$ cat src/rtl/bit_serial_subtractor.sv
// Bit-serial subtractor: computes a - b LSB first with one full-subtractor cell
// and a registered borrow; operands and results move over valid/ready handshakes.
module bit_serial_subtractor #(
    parameter int WIDTH = 8
) (
    input  logic             clk,
    input  logic             rst,
    input  logic             start_valid,
    output logic             start_ready,
    input  logic [WIDTH-1:0] a,
    input  logic [WIDTH-1:0] b,
    output logic [WIDTH-1:0] diff,
    output logic             borrow_out,
    output logic             overflow,
    output logic             done_valid,
    input  logic             done_ready,
    output logic             busy
);

    localparam int CW = (WIDTH > 1) ? $clog2(WIDTH) : 1;
    localparam logic [CW-1:0] LAST_BIT = CW'(WIDTH - 1);

    typedef enum logic [1:0] {
        IDLE  = 2'd0,
        SHIFT = 2'd1,
        DONE  = 2'd2
    } state_t;

    state_t           state_q, state_d;
    logic [WIDTH-1:0] a_q, a_d;
    logic [WIDTH-1:0] b_q, b_d;
    logic [WIDTH-1:0] diff_q, diff_d;
    logic [CW-1:0]    cnt_q, cnt_d;
    logic             br_q, br_d;
    logic             bout_q, bout_d;
    logic             ovf_q, ovf_d;
    logic             a_msb_q, a_msb_d;
    logic             b_msb_q, b_msb_d;
    logic [1:0]       sub_s;

    // Returns {borrow_next, difference_bit}.
    function automatic logic [1:0] full_sub(input logic ai, input logic bi, input logic bin);
        logic d_bit;
        logic b_next;
        d_bit  = ai ^ bi ^ bin;
        b_next = (~ai & bi) | (~(ai ^ bi) & bin);
        return {b_next, d_bit};
    endfunction

    // Next-state and datapath update for the IDLE/SHIFT/DONE sequencer.
    always_comb begin
        state_d = state_q;
        a_d     = a_q;
        b_d     = b_q;
        diff_d  = diff_q;
        cnt_d   = cnt_q;
        br_d    = br_q;
        bout_d  = bout_q;
        ovf_d   = ovf_q;
        a_msb_d = a_msb_q;
        b_msb_d = b_msb_q;
        sub_s   = full_sub(a_q[0], b_q[0], br_q);

        case (state_q)
            IDLE: begin
                if (start_valid) begin
                    a_d     = a;
                    b_d     = b;
                    a_msb_d = a[WIDTH-1];
                    b_msb_d = b[WIDTH-1];
                    diff_d  = '0;
                    cnt_d   = '0;
                    br_d    = 1'b0;
                    bout_d  = 1'b0;
                    ovf_d   = 1'b0;
                    state_d = SHIFT;
                end else begin
                    state_d = IDLE;
                end
            end
            SHIFT: begin
                // Operands shift right so the active bit is always at index 0;
                // result bits enter at the MSB and end up LSB-aligned.
                a_d    = {1'b0, a_q[WIDTH-1:1]};
                b_d    = {1'b0, b_q[WIDTH-1:1]};
                br_d   = sub_s[1];
                diff_d = {sub_s[0], diff_q[WIDTH-1:1]};
                if (cnt_q == LAST_BIT) begin
                    bout_d  = sub_s[1];
                    ovf_d   = (a_msb_q ^ b_msb_q) & (sub_s[0] ^ a_msb_q);
                    state_d = DONE;
                end else begin
                    cnt_d   = cnt_q + CW'(1);
                    state_d = SHIFT;
                end
            end
            DONE: begin
                if (done_ready) begin
                    state_d = IDLE;
                end else begin
                    state_d = DONE;
                end
            end
            default: begin
                state_d = IDLE;
            end
        endcase
    end

    // State and datapath registers.
    always_ff @(posedge clk or posedge rst) begin
        if (rst) begin
            state_q <= IDLE;
            a_q     <= '0;
            b_q     <= '0;
            diff_q  <= '0;
            cnt_q   <= '0;
            br_q    <= 1'b0;
            bout_q  <= 1'b0;
            ovf_q   <= 1'b0;
            a_msb_q <= 1'b0;
            b_msb_q <= 1'b0;
        end else begin
            state_q <= state_d;
            a_q     <= a_d;
            b_q     <= b_d;
            diff_q  <= diff_d;
            cnt_q   <= cnt_d;
            br_q    <= br_d;
            bout_q  <= bout_d;
            ovf_q   <= ovf_d;
            a_msb_q <= a_msb_d;
            b_msb_q <= b_msb_d;
        end
    end

    assign start_ready = (state_q == IDLE);
    assign done_valid  = (state_q == DONE);
    assign busy        = (state_q != IDLE);
    assign diff        = diff_q;
    assign borrow_out  = bout_q;
    assign overflow    = ovf_q;

endmodule

$ cat config.mk
export PLATFORM = asap7
export DESIGN_NAME = bit_serial_subtractor
export DESIGN_NICKNAME = d
export VERILOG_FILES = /design/src/rtl/bit_serial_subtractor.sv
export SDC_FILE = /design/constraint.sdc
export NUM_CORES = 1
export LEC_CHECK = 0
export ABC_AREA = 0
export BUFFER_PORTS_ARGS = -buffer_cell BUFx2_ASAP7_75t_R
export CAP_MARGIN = 10
export CORE_MARGIN = 1
export CORE_UTILIZATION = 60
export CORNER = BC
export DETAILED_ROUTE_END_ITERATION = 8
export GPL_ROUTABILITY_DRIVEN = 0
export GPL_TIMING_DRIVEN = 0
export PLACE_DENSITY = 0.85
export SETUP_SLACK_MARGIN = 5.0
export SYNTH_ARGS = -nofsm -noshare
export SYNTH_HDL_FRONTEND = slang
export SYNTH_SLANG_ARGS = --single-unit
$ cat constraint.sdc
# times in ps, capacitances in fF
create_clock -name clk -period 430 [get_ports clk]
set_input_delay 43 -clock clk [delete_from_list [all_inputs] [get_ports clk]]
set_output_delay 43 -clock clk [all_outputs]
set_load 1 [all_outputs]
==> results.toml, run 1 <==
[finish]
final_cell_area_um2 = 30.90
final_nets = 260
n_fill_cell = 189
area_growth_pct = 24.21
layout-drive-gt1-share = 0.3208
antenna_cells = 0

[setup_path]
endpoint = "done_valid"
worstSetupPathType = "reg2out"
r2r_setup_slack_ps = 251
worstPathCellList = "BUFx6f, INVx5, BUFx4f, AND2x2, BUFx2"
crit_path_start = "state_q[1]"
r2r-start = "b_q[0]"
cp_max_fo = 10
worstPathArrival_ps = 162
worstSetupEndpointType = "output pin"
start_kind = "register"
r2r_cells = 5
slowest_delay_ps = 46
crit_path_top_delay_cell = "DFFASRHQNx1"
required_ps = 387
r2r-end = "overflow"

[grt]
grtUsageTotal = 0.08528
use_m3 = 0.1704
grt_pass1_wl_um = 744
gr-usage-m4 = 0.03601
use_m2 = 0.1810
grt_pass1_vias = 1682
grt_max_degree = 35
busiest_layer = "M2"
grt_overflow = 0

[pwr]
p_total_w = 0.0006896
p_leak_nw = 14.03
ir_drop_mv = 7.155
p_per_area_nw_per_um2 = 22320

[routing]
ant_nets = 0
m3WireLength_um = 231
drc = 0
firstDrtPassIters = 3
dr_total_vias = 1728
route.m4.wl_um = 45
drtIter0Drc = 43
wl_m2_um = 156
wl_um = 454
route.detailed.wl_per_inst_um = 1.587
viasPerCell = 6.042

[sta]
worstMarginPinSlew_ps = 209.9
relSlewSlack = 0.3440
setup_slack_ps = 225.4
skew_ps = 3.937
hold_violations = 0
setup-tns-final_ps = 0
period_minus_slack_ps = 204.6
setup-violations-final = 0
fmax_mhz = 4887
period_share = 0.4758
rsz0062_at_grt = "no"
drv_slew = 0

[die]
die_w_um = 8.438
initial_utilization = 0.6286
core_um2 = 39.57
dieHeight_um = 8.438
rows = 23
die-area_um2 = 71.20
ios = 33

[clocking]
cts_tree = "built"
clock_latency_ps = 39
cts_resized = 0
path_clk_slew_ps = 25
cts.htree.levels = 2
cts_root_buf = "BUFx2"
cts_setup_buffers = 0
cts-buffers-inserted = 5
clockBufferDepth = 2
clock_sinks = 34
cts_hold_buf = 0

[placement]
dpl-instance-area_um2 = 29.99
pre_cts_ws_ps = 254.1
io_buffers = 32
hpwlAfterDp_um = 343.6

[synth]
yosysUniqueCellTypes = 24
ys_seq_area_frac = 0.5182
avgSynthCellArea_um2 = 0.1489
synthArstFlopShare = 1.000
synth_cells = 167
synth-main-ff-cell = "DFFASRHQNx1"
synth_area_um2 = 24.87
yosys-top-cells-area = "DFFASRHQNx1 52%, AOI21x1 7.5%, OA211x2 7.0%"
ys_seq_elements = 34
yosys.area.top_type = "DFFASRHQNx1"
synthDominantCellAreaShare = 0.5182
yosysWarnings = 1
synth_common_cells = "34 x DFFASRHQNx1, 34 x INVx1, 17 x OR3x1, 16 x AOI21x1, 15 x OA211x2"

[hold_path]
hp-class = "in2reg"
hp-start = "a[7]"

[flow_run]
maxCapViolCount = 0

[status]
run_status = "finished, final reports clean"
-- through the flow --
step,instances,hold slack (ps),util
finish,286,17.46,0.7808
global route,286,16.32,0.7808
CTS,286,17.13,0.7808
detailed placement,278,38.61,0.7579
global placement,278,38.27,0.7579
floorplan,200,37.21,-
-- layout by cell type (no fill, tap or decap), types with 3 or more instances in the layout --
master | netlist | final
BUFx3 | 3 | 3
BUFx6f | 3 | 3
OA211x2 | 15 | 15
AOI21x1 | 16 | 16
AND3x1 | 3 | 3
INVx1 | 34 | 34
TIEHIx1 | 1 | 34
DFFASRHQNx1 | 34 | 34
OR3x1 | 17 | 17
BUFx2 | 3 | 40
OA21x2 | 3 | 3
AO21x1 | 6 | 6
AO32x1 | 12 | 12
NOR2x1 | 3 | 3
-- registers in the layout, indices dropped and copies added, names as in the netlist --
name,cells
a_q,8
b_q,8
diff,8
cnt_q,3
state_q,2
a_msb_q,1
b_msb_q,1
borrow_out,1
br_q,1
overflow,1
-- power by group --
part	switching [W]	internal, W
Clock	0.0000413	0.0000482
Sequential	0.0000415	0.000198
Combinational	0.000176	0.000185
-- logic make-up (layout without fill, tap and decap cells) --
family,Yosys count,in the layout,synth area share
AND/OR/NAND/NOR,31,31,0.1161
XOR/XNOR,1,1,0.006448
AO/OA/AOI/OAI,53,53,0.2397
adder cells (fa/ha/maj),1,1,0.008206
flip-flops,34,34,0.5182
buffers and inverters,46,86,0.1096
other,1,34,0.001758
-- worst min path at each step --
stage / end / slack, ps / depth (start not counted)
3_3_place_gp: a_q[6] / 38 / 1
6_report: a_q[7] / 17 / 2
4_1_cts: a_q[7] / 17 / 2
3_5_place_dp: a_q[5] / 39 / 1
5_1_grt: a_q[7] / 16 / 2
2_1_floorplan: a_q[1] / 37 / 1
-- worst max-delay path, delay by kind of cell (launching register included) --
kind | cells | cell delay [ps]
buf+inv | 4 | 58
flops | 1 | 46
simple gates | 1 | 17
-- routing by layer --
| layer | part of all wire | vias up |
|---|---|---|
| M1 | - | 673 |
| M2 | 0.34 | 936 |
| M3 | 0.51 | 96 |
| M4 | 0.099 | 23 |
| M5 | 0.046 | 0 |
| M6 | 0 | 0 |
| M7 | 0 | - |
-- layout make-up --
type / count / area [µm²] / area share
clock buffers: 7 / 0.8311 / 0.02690
well taps: 46 / 1.341 / 0.04342
repair buffers: 32 / 2.333 / 0.07551
clock inverters: 1 / 0.07290 / 0.002360
tie cells: 34 / 1.487 / 0.04814
plain buffers: 10 / 1.035 / 0.03351
multi-input cells: 86 / 9.215 / 0.2983
flip-flops and latches: 34 / 12.89 / 0.4172
inverters: 36 / 1.691 / 0.05474
Power figures use the tool's default switching activity.
==> inputs of run 2 (changes only) <==
ABC_AREA = 1   (was 0)
CORE_UTILIZATION = 51   (was 60)
PLACE_DENSITY = 0.77   (was 0.85)
clock period = 168 ps   (was 430 ps; I/O delays follow)
==> run 2 against run 1 <==
Against the previous run: sequential power rose by 130%; register-to-register slack got worse by 250 ps; clock power increased by 140%; critical path type is now reg2reg; synthesized area is 5.2% higher; the flow now finishes with violations (negative setup slack); clock-buffer cell count is 1 higher.
==> results.toml, run 2 <==
[synth]
synth_compound_area_frac = 0.2156
yosysUniqueCellTypes = 27
synth-main-ff-cell = "DFFASRHQNx1"
synthDominantCellAreaShare = 0.4925
synth-adder-area-share = 0.007799
avgSynthCellArea_um2 = 0.1504
synth_xor_area_frac = 0
synth_area_um2 = 26.17
synth-simple-area-share = 0.1911
synth_common_cells = "34 x DFFASRHQNx1, 28 x NAND2x1, 21 x OAI21x1, 19 x INVx1"
post-synth-top-count-cell = "DFFASRHQNx1"
ys_seq_elements = 34
synthArstFlopShare = 1.000
synth_comb_area_leader = "compound AO/OA/AOI/OAI gates"
synth_cells = 174
yosys-top-cells-area = "DFFASRHQNx1 49%, NAND2x1 9.4%, OAI21x1 9.4%"
ys_seq_area_frac = 0.4925
yosys.area.top_type = "DFFASRHQNx1"
yosysWarnings = 1

[clocking]
cts-buffers-inserted = 5
cts_root_buf = "BUFx2"
clockBufferDepth = 2
cts.htree.levels = 2
cts_tree = "built"
clock_sinks = 34
clock_latency_ps = 37
path_clk_slew_ps = 22

[grt]
grt_overflow = 0
grt_pass1_wl_um = 712
grt_pass1_vias = 1704
grt_max_degree = 35
grtUsageTotal = 0.06568

[routing]
dr_total_vias = 1689
ant_nets = 0
m3WireLength_um = 207
drc = 0
wl_um = 416
wl_m2_um = 157
route.m4.wl_um = 29
drtIter0Drc = 27
firstDrtPassIters = 2
route.detailed.wl_per_inst_um = 1.359
viasPerCell = 5.520

[sta]
relSlewSlack = 0.3471
rsz0062_at_grt = "yes"
skew_ps = 2.681
drv_slew = 0
period_minus_slack_ps = 168.3
fmax_mhz = 5940
hold_violations = 0
setup_slack_ps = -0.3392
setup-tns-final_ps = -0.3392
setup-violations-final = 1
period_share = 1.002
worstMarginPinSlew_ps = 208.9

[placement]
dpl-instance-area_um2 = 31.46
hpwlAfterDp_um = 313.8
io_buffers = 32
dp.cells = 291

[flow_run]
maxCapViolCount = 0

[finish]
n_fill_cell = 290
final_nets = 274
final_common_cell = "BUFx2"
finish.utilization = 0.6576
antenna_cells = 0
final_cell_mix = "44 x BUFx2, 34 x DFFASRHQNx1, 34 x TIEHIx1"
layout-drive-gt1-share = 0.3701
finalNonFillerCells = 306
area_growth_pct = 25.74
final_cell_area_um2 = 32.91

[setup_path]
worstSetupEndpointType = "register"
r2r_setup_slack_ps = -0.3
cp_max_fo = 2
worstSetupPathType = "reg2reg"
start_kind = "register"
r2r-end = "overflow"
r2r_cells = 7
r2r-start = "a_q[0]"
required_ps = 192
worstPathArrival_ps = 193

[pwr]
p_total_w = 0.001715
p_leak_nw = 15.76
ir_drop_mv = 9.161
p_per_area_nw_per_um2 = 52110

[status]
violations = "negative setup slack"
run_status = "finished with violations"

[hold_path]
hp-start = "start_valid"
hp-class = "in2reg"
worstHoldPathCells = 3
min_to = "cnt_q[2]"

[die]
die-area_um2 = 83.96
ios = 33
dieHeight_um = 9.163
rows = 26
core_um2 = 50.04
initial_utilization = 0.5230
die_w_um = 9.163
## run 2: changes by cell type after synthesis, moves of 12 or more
cell     previous run  this run
AOI21x1            16         3
OA211x2            15         0
OR3x1              17         0
OAI21x1             1        21
NAND2x1             2        28
OR2x2               1        13
INVx1              34        19
## run 2: area by class of cell
type,instances,area (µm²),area share
Inverter,23,1.152,0.03500
Multi-Input combinational cell,105,10.85,0.3296
Sequential cell,34,12.89,0.3917
Clock buffer,8,0.8456,0.02570
Buffer,11,1.268,0.03855
Tie cell,34,1.487,0.04519
Timing Repair Buffer,39,2.901,0.08817
Tap cell,52,1.516,0.04608
## run 2: kinds of logic after synthesis
group	after synthesis
AOI/OAI and AO/OA	50
adders and majority gates	1
buffers and inverters	34
DFF	34
other	1
and+or+nand+nor	54
## run 2: layer usage
layer,share of wire,track usage
M3,0.50,0.1328
M7,0,0
M2,0.38,0.1352
M6,0,0
M4,0.070,0.02490
M5,0.050,0.02803
## run 2: critical path, stage by stage (launching register included)
cell	delay, ps
DFFASRHQNx1	52
FAx1	40
INVx1	16
OAI21x1	12
NAND2x1	9
NOR2x1	9
NAND2x1	8
NAND2x1	8
## run 2: worst max path at each step
| stage | end | startpoint | cells past startpoint | slack, ps |
|---|---|---|---|---|
| finish | overflow | a_q[0] | 7 | -0.3 |
| global route | overflow | a_q[0] | 7 | -8 |
| CTS | overflow | b_q[0] | 8 | -0.2 |
| detailed placement | overflow | b_q[0] | 8 | 2 |
| global placement | overflow | b_q[0] | 8 | 4 |
| floorplan | overflow | b_q[0] | 8 | 13 |
## run 2: repair_timing
item	in CTS	in global routing
setup buffers	0	4
endpoints found under the setup margin	1	8
hold buffers	3	0
pin swaps	1	1
gates resized for setup	1	1
hold endpoints to repair	5	0
## run 2: power by group
group	total (W)	internal, W	switching, W
Combinational	0.000947	0.000436	0.000511
Sequential	0.000555	0.000477	0.0000781
Clock	0.000213	0.000114	0.0000987
Total	0.00171	0.00103	0.000688
## run 2: through the flow
stage                     hold slack, ps  setup slack (ps)
after floorplan                    21.80             13.34
after detailed placement           33.67             1.834
after CTS                         0.4279           -0.2271
after global placement             33.62             3.738
after global routing              0.1174            -8.300
final                              2.017           -0.3392
==> inputs of run 3 (changes only) <==
clock period = 148 ps   (was 168 ps; I/O delays follow)
==> run 3 against run 2 <==
Against the previous run: the flow still finishes with violations (negative setup slack); maximum frequency shrank 0.63%; register-to-register slack lost 21 ps; wire length rose by 16%; first-iteration DRC count decreased by 48%; non-clock buffer count up 18; clock power rose by 17%; total power up 37%; flip-flop and latch count is the same; critical path depth up 1; largest cell class unchanged; highest routed layer unchanged.
==> results.toml, run 3 (synthesis results as in run 2) <==
[routing]
wl_um = 481
viasPerCell = 5.738
drc = 0
route.m4.wl_um = 35
wl_m2_um = 184
dr_total_vias = 1859
drtIter0Drc = 14
ant_nets = 0
firstDrtPassIters = 2
route.top_layer_used = "M5"
route.detailed.wl_per_inst_um = 1.485
m3WireLength_um = 240

[setup_path]
r2r-end = "overflow"
crit_path_frequent_cell = "NAND2x1"
start_kind = "register"
r2r-start = "b_q[0]"
worstPathCellList = "INVx2, FAx1, INVx1, OAI21x1, NAND2x1, NOR2x1, NAND2x1, NAND2x1"
crit_path_top_delay_cell = "DFFASRHQNx1"
required_ps = 172
r2r_cells = 8
worstPathArrival_ps = 193
r2r_setup_slack_ps = -21
slowest_delay_ps = 45
worstSetupPathType = "reg2reg"
cp_max_fo = 2
crit_family = "flip-flops"
worstSetupEndpointType = "register"
cp.buffers_inverters = 2

[hold_path]
worstHoldPathCells = 4
hp-class = "in2reg"
min_to = "a_q[0]"
hp-start = "a[0]"

[placement]
hpwlAfterDp_um = 309.9
dpl-instance-area_um2 = 31.59
io_buffers = 32
dp.cells = 291

[die]
die_w_um = 9.163
ios = 33
rows = 26
core_um2 = 50.04
initial_utilization = 0.5230
dieHeight_um = 9.163
die-area_um2 = 83.96

[pwr]
intPower_w = 0.001436
p_per_area_nw_per_um2 = 62760
ir_drop_mv = 12.54
comb_power_share = 0.625
pwr-share-clk = 0.106
p_sw_frac = 0.3885
seqPwrFrac = 0.269
p_leak_nw = 21.10
switchingPower_w = 0.0009127

[finish]
layout-drive-gt1-share = 0.5074
final_cell_area_um2 = 37.43
final_common_cell = "BUFx2"
final_nets = 292
n_fill_cell = 246
final_cell_mix = "45 x BUFx2, 34 x DFFASRHQNx1, 34 x TIEHIx1"
finalNonFillerCells = 324
area_growth_pct = 43.01
antenna_cells = 0

[sta]
skew_ps = 2.507
hold_violations = 0
setup-violations-final = 32
period_minus_slack_ps = 169.4
period_share = 1.145
relSlewSlack = 0.3435
setup_slack_ps = -21.41
rsz0062_at_grt = "yes"
drv_slew = 0
worstMarginPinSlew_ps = 210.1
fmax_mhz = 5903

[status]
violations = "negative setup slack"
run_status = "finished with violations"

[clocking]
cts_root_buf = "BUFx2"
cts-buffers-inserted = 5
clockBufferDepth = 2
path_clk_slew_ps = 22
cts_tree = "built"
clock_sinks = 34
cts.htree.levels = 2
clock_latency_ps = 37

[grt]
grt_overflow = 0
grt_pass1_vias = 1735
grtUsageTotal = 0.07251
grt_max_degree = 35
grt_pass1_wl_um = 783

[flow_run]
maxCapViolCount = 0
==> run 3: changes by cell type in the layout (fill, tap and decap cells not counted), moves of 2 or more <==
cell,change
AO22x2,+7
AO22x1,-7
BUFx3,-2
NAND2x1,-15
INVx1,-2
NAND2x2,+15
BUFx8,+2
BUFx12f,+6
NOR2x2,+2
NOR2x1,-2
BUFx6f,+13
==> run 3: power groups by stage <==
stage	sequential (W)	clock [W]	combinational [W]
finish	0.000632	0.000249	0.00147
global route	0.000640	0.000263	0.00152
CTS	0.000632	0.000253	0.00138
detailed placement	0.000642	0	0.00106
global placement	0.000641	0	0.00106
floorplan	0.000632	0	0.000914
==> run 3: worst reg2reg max path, delay by kind of cell (launching register included) <==
family	cells	stage delay, ps
AO/OA/AOI/OAI	1	12
adder cells (fa/ha/maj)	1	37
buffers and inverters	2	27
flip-flops	1	45
AND/OR/NAND/NOR	4	35
==> run 3: metal layers <==
metal,up-vias,track usage
M7,-,0
M1,709,-
M6,0,0
M5,0,0.03003
M4,27,0.02395
M3,97,0.1383
M2,1026,0.1630
==> run 3: worst max path at each step <==
stage	from	to	depth (start not counted)
after global placement	br_q	overflow	8
after detailed placement	br_q	overflow	8
after floorplan	br_q	overflow	8
after CTS	b_q[0]	overflow	8
after global routing	b_q[0]	overflow	8
final	b_q[0]	overflow	8
==> run 3: layout make-up <==
class	instances	area (µm²)	area share
clock buffer	8	0.8894	0.02376
tap	52	1.516	0.04051
inverter	23	1.210	0.03233
timing repair buffer	57	5.642	0.1508
multi-input combinational	105	11.94	0.3190
sequential	34	12.89	0.3444
buffer	11	1.852	0.04947
tie	34	1.487	0.03974
==> run 3: timing repair <==
| action | 4_1_cts | 5_1_grt |
|---|---|---|
| hold buffers | 4 | 6 |
| setup buffers | 8 | 1 |
| endpoints found under the hold margin | 6 | 6 |
| pin swaps | 6 | 11 |
| gates cloned | 5 | 1 |
| resized for setup | 43 | 21 |
| setup endpoints to repair | 31 | 36 |
==> run 3: metrics by stage <==
step           hold WS, ps  utilization  power, W  worst slack, ps  TNS [ps]
2_1_floorplan        19.80            -  0.001545           -5.064    -13.13
3_3_place_gp         31.67       0.6314  0.001696           -13.37    -96.48
3_5_place_dp         32.24       0.6314  0.001704           -15.51    -108.8
4_1_cts             0.1482       0.7191  0.002260           -18.63    -198.5
5_1_grt            0.06727       0.7480  0.002425           -28.65    -429.3
6_report             1.760       0.7480  0.002349           -21.41    -274.6
